Note: the PDK is modified. The flow below ran on IHP SG13G2 with a modified .lib file, in which the cells' delays, pin capacitances and power were randomly rescaled. The results are therefore not those of the original IHP SG13G2. The other PDK files (.lef, .gds, wire RC) are unchanged.

File: src/rtl/regfile_pkg.sv
// Shared constants and types for the multi-port register file.
package regfile_pkg;

  localparam int unsigned DATA_W_DEF  = 32;
  localparam int unsigned REG_NUM_DEF = 32;
  localparam int unsigned NUM_RD_DEF  = 2;
  localparam int unsigned NUM_WR_DEF  = 2;
  localparam int unsigned AW_DEF      = $clog2(REG_NUM_DEF);

  typedef logic [AW_DEF-1:0]     reg_addr_t;
  typedef logic [DATA_W_DEF-1:0] reg_data_t;

  localparam reg_data_t ZERO_WORD = '0;

endpackage

File: src/rtl/regfile_mp_if.sv
// Decode/writeback bus of the register file: read ports, write ports and the
// reservation request. Ports are flattened; port i sits in slice [i*W +: W].
interface regfile_mp_if
  import regfile_pkg::*;
#(
  parameter int unsigned DATA_W  = DATA_W_DEF,
  parameter int unsigned REG_NUM = REG_NUM_DEF,
  parameter int unsigned NUM_RD  = NUM_RD_DEF,
  parameter int unsigned NUM_WR  = NUM_WR_DEF
);
  localparam int unsigned AW = $clog2(REG_NUM);

  logic [NUM_RD-1:0]        rd_en;
  logic [NUM_RD*AW-1:0]     rd_addr;
  logic [NUM_RD*DATA_W-1:0] rd_data;
  logic [NUM_RD-1:0]        rd_busy;
  logic [NUM_WR-1:0]        wr_en;
  logic [NUM_WR*AW-1:0]     wr_addr;
  logic [NUM_WR*DATA_W-1:0] wr_data;
  logic                     rsv_en;
  logic [AW-1:0]            rsv_addr;
  logic                     rsv_ok;

  // Pipeline side (decode + writeback).
  modport master (
    output rd_en, rd_addr, wr_en, wr_addr, wr_data, rsv_en, rsv_addr,
    input  rd_data, rd_busy, rsv_ok
  );

  // Register file side.
  modport slave (
    input  rd_en, rd_addr, wr_en, wr_addr, wr_data, rsv_en, rsv_addr,
    output rd_data, rd_busy, rsv_ok
  );

endinterface

File: src/rtl/regfile_scoreboard.sv
// Per-register pending bits for RAW/WAW hazard detection. A reservation sets
// a bit, any write to that register clears it; a same-cycle set beats the
// clear because it represents a newly issued producer.
module regfile_scoreboard
  import regfile_pkg::*;
#(
  parameter int unsigned REG_NUM = REG_NUM_DEF,
  parameter int unsigned NUM_RD  = NUM_RD_DEF,
  parameter int unsigned NUM_WR  = NUM_WR_DEF,
  localparam int unsigned AW     = $clog2(REG_NUM)
) (
  input  logic                 clk,
  input  logic                 rst,
  input  logic [NUM_WR-1:0]    wr_en,
  input  logic [NUM_WR*AW-1:0] wr_addr,
  input  logic                 rsv_en,
  input  logic [AW-1:0]        rsv_addr,
  input  logic [NUM_RD*AW-1:0] rd_addr,
  output logic                 rsv_ok,
  output logic [NUM_RD-1:0]    rd_pend
);

  logic [REG_NUM-1:0] pending_q, pending_d;

  // Refuse reservations of an already-pending register and while in reset.
  always_comb begin
    rsv_ok = rst & rsv_en & ~pending_q[rsv_addr];
  end

  // Clears first, then the reservation, so the set wins on an address match.
  always_comb begin
    pending_d = pending_q;
    for (int j = 0; j < NUM_WR; j++) begin
      if (wr_en[j]) begin
        pending_d[wr_addr[j*AW +: AW]] = 1'b0;
      end
    end
    if (rsv_ok) begin
      pending_d[rsv_addr] = 1'b1;
    end
  end

  // Pending-bit state, discarded on reset.
  always_ff @(posedge clk or negedge rst) begin
    if (!rst) begin
      pending_q <= '0;
    end else begin
      pending_q <= pending_d;
    end
  end

  // Busy lookup for each read port.
  always_comb begin
    rd_pend = '0;
    for (int i = 0; i < NUM_RD; i++) begin
      rd_pend[i] = pending_q[rd_addr[i*AW +: AW]];
    end
  end

endmodule

File: src/rtl/regfile_mp.sv
// Multi-port general-purpose register file with hazard scoreboard.
// NUM_RD combinational read ports, NUM_WR synchronous write ports; on a write
// address collision the highest-index port wins. Register 0 is ordinary.
// Optional: define REGFILE_BYPASS_EN to forward same-cycle write data to reads.
module regfile_mp
  import regfile_pkg::*;
#(
  parameter int unsigned DATA_W  = DATA_W_DEF,
  parameter int unsigned REG_NUM = REG_NUM_DEF,
  parameter int unsigned NUM_RD  = NUM_RD_DEF,
  parameter int unsigned NUM_WR  = NUM_WR_DEF,
  localparam int unsigned AW     = $clog2(REG_NUM)
) (
  input logic         clk,
  input logic         rst,
  regfile_mp_if.slave bus
);

  logic [DATA_W-1:0] regs_q [REG_NUM];
  logic [DATA_W-1:0] regs_d [REG_NUM];
  logic [NUM_RD-1:0] rd_pend;
  logic              rsv_ok;

  regfile_scoreboard #(
    .REG_NUM (REG_NUM),
    .NUM_RD  (NUM_RD),
    .NUM_WR  (NUM_WR)
  ) u_scoreboard (
    .clk      (clk),
    .rst      (rst),
    .wr_en    (bus.wr_en),
    .wr_addr  (bus.wr_addr),
    .rsv_en   (bus.rsv_en),
    .rsv_addr (bus.rsv_addr),
    .rd_addr  (bus.rd_addr),
    .rsv_ok   (rsv_ok),
    .rd_pend  (rd_pend)
  );

  assign bus.rsv_ok = rsv_ok;

  // Next array contents; ascending port order lets the highest port win.
  always_comb begin
    regs_d = regs_q;
    for (int j = 0; j < NUM_WR; j++) begin
      if (bus.wr_en[j]) begin
        regs_d[bus.wr_addr[j*AW +: AW]] = bus.wr_data[j*DATA_W +: DATA_W];
      end
    end
  end

  // Register array, cleared on reset.
  always_ff @(posedge clk or negedge rst) begin
    if (!rst) begin
      regs_q <= '{default: '0};
    end else begin
      regs_q <= regs_d;
    end
  end

  // Combinational read ports; disabled ports and reset force zeros.
  always_comb begin
    bus.rd_data = '0;
    bus.rd_busy = '0;
    for (int i = 0; i < NUM_RD; i++) begin
      if (rst && bus.rd_en[i]) begin
        bus.rd_data[i*DATA_W +: DATA_W] = regs_q[bus.rd_addr[i*AW +: AW]];
        bus.rd_busy[i] = rd_pend[i];
`ifdef REGFILE_BYPASS_EN
        for (int j = 0; j < NUM_WR; j++) begin
          if (bus.wr_en[j] && (bus.wr_addr[j*AW +: AW] == bus.rd_addr[i*AW +: AW])) begin
            bus.rd_data[i*DATA_W +: DATA_W] = bus.wr_data[j*DATA_W +: DATA_W];
            // Producer lands this edge; only a fresh reservation keeps it busy.
            bus.rd_busy[i] = rsv_ok && (bus.rsv_addr == bus.rd_addr[i*AW +: AW]);
          end
        end
`endif
      end
    end
  end

endmodule

File: src/flat_wrapper.sv
// flat-port wrapper written by rule: the top's interface ports become plain ports
module regfile_mp_flat import regfile_pkg::*;
#(
  parameter int unsigned DATA_W  = DATA_W_DEF,
  parameter int unsigned REG_NUM = REG_NUM_DEF,
  parameter int unsigned NUM_RD  = NUM_RD_DEF,
  parameter int unsigned NUM_WR  = NUM_WR_DEF,
  localparam int unsigned AW     = $clog2(REG_NUM)
)
  (clk, rst, bus_rd_en, bus_rd_addr, bus_wr_en, bus_wr_addr, bus_wr_data, bus_rsv_en, bus_rsv_addr, bus_rd_data, bus_rd_busy, bus_rsv_ok);
  regfile_mp_if #(.DATA_W(DATA_W), .REG_NUM(REG_NUM), .NUM_RD(NUM_RD), .NUM_WR(NUM_WR)) bus_i ();
  input logic clk;
  input logic rst;
  input wire logic [$bits(bus_i.rd_en)-1:0] bus_rd_en;
  input wire logic [$bits(bus_i.rd_addr)-1:0] bus_rd_addr;
  input wire logic [$bits(bus_i.wr_en)-1:0] bus_wr_en;
  input wire logic [$bits(bus_i.wr_addr)-1:0] bus_wr_addr;
  input wire logic [$bits(bus_i.wr_data)-1:0] bus_wr_data;
  input wire logic [$bits(bus_i.rsv_en)-1:0] bus_rsv_en;
  input wire logic [$bits(bus_i.rsv_addr)-1:0] bus_rsv_addr;
  output wire logic [$bits(bus_i.rd_data)-1:0] bus_rd_data;
  output wire logic [$bits(bus_i.rd_busy)-1:0] bus_rd_busy;
  output wire logic [$bits(bus_i.rsv_ok)-1:0] bus_rsv_ok;
  assign bus_i.rd_en = bus_rd_en;
  assign bus_i.rd_addr = bus_rd_addr;
  assign bus_i.wr_en = bus_wr_en;
  assign bus_i.wr_addr = bus_wr_addr;
  assign bus_i.wr_data = bus_wr_data;
  assign bus_i.rsv_en = bus_rsv_en;
  assign bus_i.rsv_addr = bus_rsv_addr;
  assign bus_rd_data = bus_i.rd_data;
  assign bus_rd_busy = bus_i.rd_busy;
  assign bus_rsv_ok = bus_i.rsv_ok;
  regfile_mp #(.DATA_W(DATA_W), .REG_NUM(REG_NUM), .NUM_RD(NUM_RD), .NUM_WR(NUM_WR)) u_core (.clk(clk), .rst(rst), .bus(bus_i));
endmodule
File: config.mk
export PLATFORM = ihp-sg13g2
export DESIGN_NAME = regfile_mp_flat
export DESIGN_NICKNAME = d
export VERILOG_FILES = /design/src/rtl/regfile_pkg.sv /design/src/rtl/regfile_mp_if.sv /design/src/rtl/regfile_scoreboard.sv /design/src/rtl/regfile_mp.sv /design/src/flat_wrapper.sv
export SDC_FILE = /design/constraint.sdc
export NUM_CORES = 2
export LEC_CHECK = 0
export BUFFER_PORTS_ARGS = -buffer_cell sg13g2_buf_2
export CORE_MARGIN = 20
export CORE_UTILIZATION = 35
export DETAILED_ROUTE_END_ITERATION = 6
export GPL_TIMING_DRIVEN = 1
export LIB_FILES = /design/modified/sg13g2_stdcell_typ_1p20V_25C.lib
export PLACE_DENSITY = 0.5
export SLEW_MARGIN = 20
export SYNTH_ARGS = -nofsm -noshare
export SYNTH_HDL_FRONTEND = slang
export SYNTH_HIERARCHICAL = 1
export SYNTH_SLANG_ARGS = --single-unit
File: constraint.sdc
create_clock -name clk -period 2 [get_ports clk]
set_input_delay 0.1 -clock clk [delete_from_list [all_inputs] [get_ports clk]]
set_output_delay 0.1 -clock clk [all_outputs]
set_load 0.005 [all_outputs]
File: ihp-sg13g2_excerpts/config.mk
# Excerpt of ihp-sg13g2/config.mk
# A value set with ?= is a default, which the design's own settings replace.
export DONT_USE_CELLS += \
sg13g2_lgcp_1 \
sg13g2_sighold \
sg13g2_slgcp_1 \
sg13g2_dfrbp_2
export CORE_MARGIN ?= 17.5
export PLACE_DENSITY ?= 0.65
export MIN_ROUTING_LAYER    ?= Metal2
export MAX_ROUTING_LAYER    ?= Metal5
File: ihp-sg13g2_excerpts/tech.lef
# Excerpt of ihp-sg13g2/lef/sg13g2_tech.lef
LAYER Metal2
  TYPE ROUTING ;
  DIRECTION VERTICAL ;
  PITCH 0.48 ;
  WIDTH 0.20 ;
END Metal2
LAYER Metal3
  TYPE ROUTING ;
  DIRECTION HORIZONTAL ;
  PITCH 0.42 ;
  WIDTH 0.20 ;
END Metal3
LAYER Metal4
  TYPE ROUTING ;
  DIRECTION VERTICAL ;
  PITCH 0.48 ;
  WIDTH 0.20 ;
END Metal4
LAYER Metal5
  TYPE ROUTING ;
  DIRECTION HORIZONTAL ;
  PITCH 0.42 ;
  WIDTH 0.20 ;
END Metal5
# Excerpt of ihp-sg13g2/lef/sg13g2_stdcell.lef
SITE CoreSite
  CLASS CORE ;
  SIZE 0.48 BY 3.78 ;
END CoreSite
File: ihp-sg13g2_excerpts/setRC.tcl
# Excerpt of ihp-sg13g2/setRC.tcl
# kohm/um and pF/um, for estimates until the routed wires are extracted.
set_layer_rc -layer Metal2 -resistance 2.53519E-03 -capacitance 1.69121E-04
set_layer_rc -layer Metal3 -resistance 1.54329E-03 -capacitance 1.82832E-04
set_layer_rc -layer Metal4 -resistance 6.31424E-04 -capacitance 1.66454E-04
set_layer_rc -layer Metal5 -resistance 6.84051E-04 -capacitance 8.57431E-05
set_wire_rc -signal -resistance 2.07259E-03 -capacitance 1.73072E-04
set_wire_rc -clock -resistance 2.48603E-03 -capacitance 1.44812E-04
File: ihp-sg13g2_excerpts/modified/cells.lib
/* modified .lib: these are not the original PDK's values */
/* Excerpt of the modified library that the flow read. It holds, for a selection of cell families,
   the type with the most instances after synthesis. It also covers part of the worst setup path
   after layout. Delay tables are given for some arcs of that path, cut to the rows and columns near
   its slews and loads. Where several tables fit an arc's edges, the slowest sets its delay; tables
   that set no delay on this path are left out. Further tables are examples, with their first few
   index points only. Everything else is left out. */
/* /design/modified/sg13g2_stdcell_typ_1p20V_25C.lib (modified) */
library (sg13g2_stdcell_typ_1p20V_25C) {
  delay_model : table_lookup;
  capacitive_load_unit (1,pf);
  leakage_power_unit : "1pW";
  time_unit : "1ns";
  voltage_unit : "1V";
  input_threshold_pct_fall : 50;
  input_threshold_pct_rise : 50;
  nom_voltage : 1.2;
  output_threshold_pct_fall : 50;
  output_threshold_pct_rise : 50;
  slew_lower_threshold_pct_fall : 20;
  slew_lower_threshold_pct_rise : 20;
  slew_upper_threshold_pct_fall : 80;
  slew_upper_threshold_pct_rise : 80;
  power_lut_template (POWER_7x7ds1) {
    variable_1 : input_transition_time;
    variable_2 : total_output_net_capacitance;
  }
  lu_table_template (TIMING_DELAY_7x7ds1) {
    variable_1 : input_net_transition;
    variable_2 : total_output_net_capacitance;
  }
  power_lut_template (passive_POWER_7x1ds1) {
    variable_1 : input_transition_time;
  }
  cell (sg13g2_a21oi_1) {
    area : 9.072;
    cell_leakage_power : 78.9891;
    pin (Y) {
      direction : "output";
      function : "!((A1*A2)+B1)";
      timing () {
        related_pin : "A1";
        timing_sense : negative_unate;
        timing_type : combinational;
        cell_rise (TIMING_DELAY_7x7ds1) {
          index_1 ("0.0186, 0.0966, 0.174");
          index_2 ("0.001, 0.0234");
          values ( \
            "0.032368, 0.123305", \
            "0.050127, 0.145702", \
            "0.0598483, 0.164532" \
          );
        }
      }
      internal_power () {
        related_pin : "B1";
        rise_power (POWER_7x7ds1) {
          index_1 ("0.0186, 0.0966, 0.174");
          index_2 ("0.001, 0.0234, 0.039");
          values ( \
            "0.00174178, 0.0020893, 0.00205724", \
            "0.00169561, 0.00189601, 0.00193331", \
            "0.00181521, 0.00183655, 0.00188277" \
          );
        }
      }
    }
    pin (A1) {
      direction : "input";
      capacitance : 0.00295364;
    }
    pin (A2) {
      direction : "input";
      capacitance : 0.0029885;
    }
    pin (B1) {
      direction : "input";
      capacitance : 0.00282072;
    }
  }
  cell (sg13g2_and2_1) {
    area : 9.072;
    cell_leakage_power : 112.84;
    pin (X) {
      direction : "output";
      function : "(A*B)";
      timing () {
        related_pin : "A";
        timing_sense : positive_unate;
        timing_type : combinational;
        cell_rise (TIMING_DELAY_7x7ds1) {
          index_1 ("0.0186, 0.0966");
          index_2 ("0.001, 0.0234, 0.039");
          values ( \
            "0.0855238, 0.174256, 0.230633", \
            "0.127048, 0.217036, 0.273315" \
          );
        }
      }
    }
    pin (A) {
      direction : "input";
      capacitance : 0.00221203;
    }
    pin (B) {
      direction : "input";
      capacitance : 0.00220642;
    }
  }
  cell (sg13g2_buf_2) {
    area : 9.072;
    pin (X) {
      direction : "output";
      function : "A";
      timing () {
        related_pin : "A";
        timing_sense : positive_unate;
        timing_type : combinational;
        cell_rise (TIMING_DELAY_7x7ds1) {
          index_1 ("0.0186, 0.0966, 0.174");
          index_2 ("0.001, 0.0468, 0.078");
          values ( \
            "0.0639179, 0.14387, 0.193762", \
            "0.1066, 0.187784, 0.237622", \
            "0.134216, 0.217089, 0.267003" \
          );
        }
      }
    }
    pin (A) {
      direction : "input";
      capacitance : 0.00251449;
    }
  }
  cell (sg13g2_buf_8) {
    area : 23.5872;
    cell_leakage_power : 720.398;
    pin (X) {
      direction : "output";
      function : "A";
    }
    pin (A) {
      direction : "input";
      capacitance : 0.00822315;
    }
  }
  cell (sg13g2_dfrbpq_1) {
    area : 48.9888;
    cell_leakage_power : 495.201;
    pin (Q) {
      direction : "output";
      function : "IQ";
      timing () {
        related_pin : "CLK";
        timing_sense : non_unate;
        timing_type : rising_edge;
        cell_rise (TIMING_DELAY_7x7ds1) {
          index_1 ("0.0186, 0.0966");
          index_2 ("0.001, 0.0234, 0.039");
          values ( \
            "0.181322, 0.257005, 0.307252", \
            "0.224904, 0.301254, 0.351635" \
          );
        }
      }
    }
    pin (CLK) {
      direction : "input";
      capacitance : 0.00324053;
      internal_power () {
        rise_power (passive_POWER_7x1ds1) {
          index_1 ("0.0186, 0.0966, 0.174");
          values ( \
            "0.00629668, 0.00607648, 0.00609153" \
          );
        }
      }
    }
    pin (D) {
      direction : "input";
      capacitance : 0.00166096;
    }
    pin (RESET_B) {
      direction : "input";
      capacitance : 0.00595139;
    }
    ff (IQ,IQN) {
      clear : "RESET_B'";
      clocked_on : "CLK";
      next_state : "D";
    }
  }
  cell (sg13g2_inv_1) {
    area : 5.4432;
    cell_leakage_power : 37.8019;
    pin (Y) {
      direction : "output";
      function : "!(A)";
      timing () {
        related_pin : "A";
        timing_sense : negative_unate;
        timing_type : combinational;
        cell_rise (TIMING_DELAY_7x7ds1) {
          index_1 ("0.0186, 0.0966, 0.174");
          index_2 ("0.001, 0.0234, 0.039");
          values ( \
            "0.0162461, 0.0670686, 0.101228", \
            "0.0314684, 0.100629, 0.13615", \
            "0.0390728, 0.127214, 0.166877" \
          );
        }
      }
    }
    pin (A) {
      direction : "input";
      capacitance : 0.00266673;
    }
  }
  cell (sg13g2_mux4_1) {
    area : 38.1024;
    cell_leakage_power : 316.183;
    pin (X) {
      direction : "output";
      function : "(A0*(!S0*!S1))+(A1*(S0*!S1))+(A2*(!S0*S1))+(A3*(S0*S1))";
      timing () {
        related_pin : "S1";
        timing_sense : positive_unate;
        timing_type : combinational;
        when : "(!A1 * A3 * S0)";
        cell_rise (TIMING_DELAY_7x7ds1) {
          index_1 ("0.0186, 0.0966");
          index_2 ("0.039, 0.0648");
          values ( \
            "0.143166, 0.195838", \
            "0.166633, 0.219461" \
          );
        }
      }
      internal_power () {
        related_pin : "S1";
        rise_power (POWER_7x7ds1) {
          index_1 ("0.0186, 0.0966");
          index_2 ("0.001, 0.0234");
          values ( \
            "0.00765956, 0.00796774", \
            "0.00796177, 0.00833504" \
          );
        }
      }
    }
    pin (A0) {
      direction : "input";
      capacitance : 0.00217027;
    }
    pin (A1) {
      direction : "input";
      capacitance : 0.0021526;
    }
    pin (A2) {
      direction : "input";
      capacitance : 0.00216922;
    }
    pin (A3) {
      direction : "input";
      capacitance : 0.00221739;
    }
    pin (S0) {
      direction : "input";
      capacitance : 0.00643405;
    }
    pin (S1) {
      direction : "input";
      capacitance : 0.00391408;
    }
  }
  cell (sg13g2_nand2_1) {
    area : 7.2576;
    cell_leakage_power : 46.31;
    pin (Y) {
      direction : "output";
      function : "!(A*B)";
      timing () {
        related_pin : "A";
        timing_sense : negative_unate;
        timing_type : combinational;
        cell_rise (TIMING_DELAY_7x7ds1) {
          index_1 ("0.0186, 0.0966");
          index_2 ("0.001, 0.0234, 0.039");
          values ( \
            "0.022718, 0.0868603, 0.130096", \
            "0.0437056, 0.129513, 0.174291" \
          );
        }
      }
    }
    pin (A) {
      direction : "input";
      capacitance : 0.00323224;
    }
    pin (B) {
      direction : "input";
      capacitance : 0.00333549;
    }
  }
  cell (sg13g2_nor2_2) {
    area : 10.8864;
    pin (Y) {
      direction : "output";
      function : "!(A+B)";
      timing () {
        related_pin : "B";
        timing_sense : negative_unate;
        timing_type : combinational;
        cell_fall (TIMING_DELAY_7x7ds1) {
          index_1 ("0.0966, 0.174");
          index_2 ("0.001, 0.0234");
          values ( \
            "0.038247, 0.0861793", \
            "0.048096, 0.111735" \
          );
        }
      }
    }
    pin (A) {
      direction : "input";
      capacitance : 0.00568725;
    }
    pin (B) {
      direction : "input";
      capacitance : 0.00549223;
    }
  }
  cell (sg13g2_nor2b_1) {
    area : 9.072;
    cell_leakage_power : 144.586;
    pin (Y) {
      direction : "output";
      function : "!(A+!B_N)";
    }
    pin (A) {
      direction : "input";
      capacitance : 0.00286501;
    }
    pin (B_N) {
      direction : "input";
      capacitance : 0.00222061;
    }
  }
  cell (sg13g2_nor2b_2) {
    area : 12.7008;
    pin (Y) {
      direction : "output";
      function : "!(A+!B_N)";
      timing () {
        related_pin : "A";
        timing_sense : negative_unate;
        timing_type : combinational;
        cell_fall (TIMING_DELAY_7x7ds1) {
          index_1 ("0.0186, 0.0966");
          index_2 ("0.001, 0.0468");
          values ( \
            "0.0198517, 0.0754498", \
            "0.0389025, 0.121188" \
          );
        }
      }
    }
    pin (A) {
      direction : "input";
      capacitance : 0.00555822;
    }
    pin (B_N) {
      direction : "input";
      capacitance : 0.00262686;
    }
  }
  cell (sg13g2_nor3_2) {
    area : 16.3296;
    pin (Y) {
      direction : "output";
      function : "!(A+B+C)";
      timing () {
        related_pin : "B";
        timing_sense : negative_unate;
        timing_type : combinational;
        cell_rise (TIMING_DELAY_7x7ds1) {
          index_1 ("0.0186, 0.0966");
          index_2 ("0.001, 0.0468");
          values ( \
            "0.0640505, 0.266701", \
            "0.0883512, 0.295503" \
          );
        }
      }
    }
    pin (A) {
      direction : "input";
      capacitance : 0.0056445;
    }
    pin (B) {
      direction : "input";
      capacitance : 0.00563676;
    }
    pin (C) {
      direction : "input";
      capacitance : 0.00546041;
    }
  }
  cell (sg13g2_nor4_2) {
    area : 21.7728;
    pin (Y) {
      direction : "output";
      function : "!(A+B+C+D)";
      timing () {
        related_pin : "A";
        timing_sense : negative_unate;
        timing_type : combinational;
        cell_rise (TIMING_DELAY_7x7ds1) {
          index_1 ("0.0186, 0.0966");
          index_2 ("0.0468, 0.078");
          values ( \
            "0.382253, 0.564789", \
            "0.407999, 0.59119" \
          );
        }
      }
    }
    pin (A) {
      direction : "input";
      capacitance : 0.0056437;
    }
    pin (B) {
      direction : "input";
      capacitance : 0.00560282;
    }
    pin (C) {
      direction : "input";
      capacitance : 0.00555862;
    }
    pin (D) {
      direction : "input";
      capacitance : 0.00542329;
    }
  }
  cell (sg13g2_o21ai_1) {
    area : 9.072;
    cell_leakage_power : 79.7832;
    pin (Y) {
      direction : "output";
      function : "!((A1+A2)*B1)";
      timing () {
        related_pin : "A1";
        timing_sense : negative_unate;
        timing_type : combinational;
        cell_rise (TIMING_DELAY_7x7ds1) {
          index_1 ("0.0186, 0.0966, 0.174");
          index_2 ("0.001, 0.0234");
          values ( \
            "0.0641678, 0.214682", \
            "0.0915344, 0.245791", \
            "0.109329, 0.272414" \
          );
        }
      }
    }
    pin (A1) {
      direction : "input";
      capacitance : 0.0034727;
    }
    pin (A2) {
      direction : "input";
      capacitance : 0.00344082;
    }
    pin (B1) {
      direction : "input";
      capacitance : 0.00330592;
    }
  }
  cell (sg13g2_or2_1) {
    area : 9.072;
    cell_leakage_power : 59.7454;
    pin (X) {
      direction : "output";
      function : "(A+B)";
      timing () {
        related_pin : "A";
        timing_sense : positive_unate;
        timing_type : combinational;
        cell_rise (TIMING_DELAY_7x7ds1) {
          index_1 ("0.0186, 0.0966");
          index_2 ("0.001, 0.0234, 0.039");
          values ( \
            "0.0620034, 0.134575, 0.182351", \
            "0.102883, 0.176031, 0.223865" \
          );
        }
      }
    }
    pin (A) {
      direction : "input";
      capacitance : 0.00232062;
    }
    pin (B) {
      direction : "input";
      capacitance : 0.00215929;
    }
  }
}
(results with the modified .lib)
=== Cells and area after synthesis, for the excerpt's cell types ===
{| class="wikitable"
|+ Cells by type
! cell !! number !! total area (um2)
|-
| a21oi_1 || 1232 || 11176.7
|-
| dfrbpq_1 || 1056 || 51732.2
|-
| nor2b_1 || 797 || 7230.4
|-
| o21ai_1 || 664 || 6023.8
|-
| nand2_1 || 635 || 4608.6
|-
| mux4_1 || 525 || 20003.8
|-
| buf_8 || 310 || 7312.0
|-
| and2_1 || 230 || 2086.6
|-
| buf_2 || 165 || 1496.9
|-
| inv_1 || 41 || 223.2
|-
| nor3_2 || 14 || 228.6
|-
| or2_1 || 13 || 117.9
|-
| nor2b_2 || 4 || 50.8
|-
| nor2_2 || 4 || 43.5
|-
| nor4_2 || 1 || 21.8
|-
| types not in the excerpt (22) || 1735 || 23542.9
|-
| total || 7426 || 135899.6
|}

=== Cell delays on the worst setup path of the routed design ===
Extracted parasitics: loads include the wires, and delays are computed at the effective capacitance, not at the whole load.

* Path kind: input-to-output
* Input arrival: 0.1000 ns

{| class="wikitable"
|+ Arcs
! cell !! pins !! transitions !! wire delay to the input (ns) !! slew at the input (ns) !! load (pF) !! cell delay (ns)
|-
| buf_2 || A->X || rise->rise || 0.0006 || 0.0011 || 0.0198 || 0.0869
|-
| buf_8 || A->X || rise->rise || 0.0002 || 0.0565 || 0.0928 || 0.1205
|-
| buf_8 || A->X || rise->rise || 0.0110 || 0.0708 || 0.1045 || 0.1338
|-
| buf_2 || A->X || rise->rise || 0.0095 || 0.0768 || 0.0591 || 0.1952
|-
| buf_2 || A->X || rise->rise || 0.0024 || 0.1447 || 0.0277 || 0.1716
|-
| mux4_1 || S1->X || rise->rise || 0.0002 || 0.0782 || 0.0475 || 0.1766
|-
| nor2_2 || B->Y || rise->fall || 0.0037 || 0.1483 || 0.0076 || 0.0619
|-
| nor3_2 || B->Y || fall->rise || 0.0000 || 0.0471 || 0.0088 || 0.1075
|-
| nor2b_2 || A->Y || rise->fall || 0.0001 || 0.0895 || 0.0096 || 0.0522
|-
| nor4_2 || A->Y || fall->rise || 0.0001 || 0.0342 || 0.0551 || 0.4345
|-
| buf_1 || A->X || rise->rise || 0.0033 || 0.4967 || 0.0064 || 0.1958
|-
| buf_2 || A->X || rise->rise || 0.0001 || 0.0571 || 0.0120 || 0.1043
|}

* Data arrival time: 1.9721 ns
* Required time: 1.9000 ns
* Setup slack: -0.0721 ns

(results with the modified .lib)
==> impl_metrics.toml <==
[critical_path]
reg2reg_to = "u_core/u_scoreboard/pending_q[8]"
worst-path-max-fanout = 8
rr_worst_depth = 7
r2r_setup_slack_ps = 240
crit_chain = "buf_2 > buf_8 > buf_8 > buf_2 > buf_2 > mux4_1 > nor2_2 > nor3_2 > nor2b_2 > nor4_2 > buf_1 > buf_2"
critPathLaunchType = "input pin"
slowest_stage = "nor4_2"
slowest_delay_ps = 430
cp_data_required_time_ps = 1900
endpoint_kind = "primary output"
r2r_start = "u_core/u_scoreboard/pending_q[29]"
path_class = "input pin to primary output"
cp.arrival_ps = 1970
cp_common_cell = "buf_2"

[timing]
post-route-period-util_pct = 104
tightestPinTransition_ps = 890
finalSetupViolCount = 5
drv_slew = 0
period_needed_ps = 2070
rsz0062_at_grt = "true"
hold_viol_final = 0
tns_ps = -227
relSlewSlack_pct = 64.5
drv_fanout = 1
timing.final.ws_setup_ps = -72.1
max_freq_mhz = 483
finalClockSkew_ps = 4.43

[finish]
layout.nets = 8733
drive_gt1_share_pct = 14.1
area_delta_synth_final_pct = 7.69
num-fill-cells = 24000
finish.utilization_pct = 37.9
stdcell_area_mm2 = 0.146

[detailed_routing]
routed-via-count = 65600
drc = 0
routed_wl_mm = 459
wl_metal4_mm = 29.7
metal3_length_mm = 225
drtIter0Drc = 5375
viasPerCell = 7.59
wl_metal2_mm = 204
drtAntennaViolNets = 0
wl_per_cell_um = 53.2
first_pass_iters = 5

[yosys]
avgSynthCellArea_um2 = 18.3
synthCells = 7426
yosys_register_bits = 1056
syn_area_mm2 = 0.136
synthFlopType = "dfrbpq_1"
yosysUniqueCellTypes = 37
yosys_warnings = 5
synth-seq-area-share_pct = 38.1
synth_fp_nets = 7522

[pwr]
p_switching_w = 0.0164
swShare_pct = 28.5
internal_power_w = 0.0411
clkPwrFrac_pct = 38.1
p_leak_nw = 9210
ir_worst_vdd_v = 0.0159
total_power_w = 0.0575
p_seq_share_pct = 39.9
power_frac_comb_pct = 22.0
p_per_area_mw_per_mm2 = 393

[die]
tap-cell-count = 0
dieArea_mm2 = 0.440
die_h_um = 663
row_count = 164
coreArea_mm2 = 0.386
die_x_um = 663
initial_core_util_pct = 35.2
ios = 163

[cts]
cts_tree = "done"
cts_made_buffers = 181
clk_pin_slew_ps = 30
clock_sink_count = 1056
h-tree-depth = 5
cts-root-buf = "buf_16"
clk_latency_ps = 510
cts_buffer_depth = 4

[placed_design]
place_area_mm2 = 0.136
gp_congestion = 0.535
place_ws_ps = -442
io_buffers = 162
hpwlAfterDp_mm = 362

[min_path]
min_delay_worst_endpoint = "u_core/u_scoreboard/pending_q[17]"
min_path_type = "input pin to flip-flop"
hp-start = "bus_wr_addr[5]"
hold_path_depth = 6

[global_routing]
grt_pass1_vias = 63000
antenna_found_initial = 20
grt_use_total_pct = 13.0
grt_pass1_wl_mm = 620
grt_max_degree = 17
overflow = 0

[outcome]
outcome = "complete, but fails checks"
violations = "max-fanout violations, negative setup slack"

[flow_run]
timing.max_cap.violations = 0
cells in the mapped netlist, types with 13 or more instances:
cell,n,area [um2]
nor2b_1,797,7230
dfrbpq_1,1056,51700
nor3_2,14,229
nand2_1,635,4610
nand2b_1,92,835
mux2_1,251,4550
nor3_1,24,218
a21oi_2,91,1320
o21ai_1,664,6020
buf_1,136,987
mux4_1,525,20000
buf_4,219,3180
buf_8,310,7310
a21oi_1,1232,11200
buf_2,165,1500
nor4_1,31,337
a221oi_1,24,348
and2_1,230,2090
buf_16,117,5310
and3_1,20,254
inv_1,41,223
nor2_1,487,3530
nand3_1,34,308
or2_1,13,118
a22oi_1,164,1780
sequential cells by signal, summed over array words and instances (netlist names):
| name | count |
|---|---|
| u_core/u_scoreboard/pending_q | 32 |
| u_core/regs_q | 1024 |
repair_timing:
item,4_1_cts,5_1_grt
cloned,0,0
setup buffers,9,6
hold buffers,100,1
endpoints found under the hold margin,910,1
resized for setup,83,58
endpoints found under the setup margin,21,25
pin swaps,10,21
worst max-delay path, delay by kind of cell:
family,cells,cell delay (ps)
buffers and inverters,7,1010
multiplexers,1,180
AND/OR/NAND/NOR,4,650
kinds of logic after synthesis:
group	after synthesis	share of synthesized area (%)
and+or+nand+nor	2422	15.0
DFF	1056	38.1
buffers and inverters	988	13.6
AOI/OAI and AO/OA	2182	15.3
muxes	778	18.1
stage by stage:
step	std cells	hold WS (ps)
global placement	8338	321
global route	8641	3.28
floorplan	7426	213
finish	8642	171
detailed placement	8338	323
CTS	8632	1.13
per-layer routing:
layer / global-route usage (%) / vias to the layer above / part of all wire [%]
Metal5: 0.0478 / - / 0.32
Metal4: 1.13 / 106 / 6.5
Metal1: - / 30000 / -
Metal3: 23.1 / 2953 / 49
Metal2: 28.1 / 32500 / 44
power groups by stage:
stage	combinational (W)	clock [W]	sequential (W)
floorplan	0.00924	0	0.0216
global placement	0.0119	0	0.0228
detailed placement	0.0120	0	0.0228
CTS	0.0124	0.0217	0.0228
global route	0.0136	0.0226	0.0233
finish	0.0127	0.0219	0.0229
layout make-up:
class                           count  area, um2  area share (%)
Antenna cell                        3       16.3          0.0112
Clock buffer                      185       8390            5.73
Inverter                           41        223           0.152
Multi-Input combinational cell   5382      66000            45.1
Sequential cell                  1056      51900            35.4
Timing Repair Buffer             1975      19800            13.5
cells in the final DEF (no fill, tap or decap), drive strengths merged:
master,Yosys,routed
and4,3,3
nand2,635,635
nand3,34,34
and3,22,22
nor2b,801,801
nor2,491,491
inv,41,41
nand2b,97,97
or4,1,1
nor4,32,32
nand3b,12,12
buf,947,2059
antennanp,0,3
a21oi,1323,1323
a221oi,24,24
nor3,38,38
a21o,7,7
a22oi,164,164
mux2,253,253
and2,230,230
or2,14,14
dlygate4sd3,0,101
dfrbpq,1056,1056
mux4,525,525
nand4,12,12
o21ai,664,664
worst max path at each step:
| stage | start | end | slack (ps) | cells after the start |
|---|---|---|---|---|
| floorplan | bus_wr_addr[0] | u_core/regs_q[737] | 760 | 10 |
| global placement | bus_rd_addr[0] | bus_rd_data[10] | -480 | 12 |
| detailed placement | bus_rd_addr[0] | bus_rd_data[5] | -440 | 12 |
| CTS | u_core/regs_q[709] | bus_rd_data[5] | -170 | 7 |
| global route | u_core/regs_q[645] | bus_rd_data[5] | -230 | 7 |
| finish | bus_rd_addr[0] | bus_rd_data[10] | -70 | 12 |
Power figures use the tool's default switching activity.
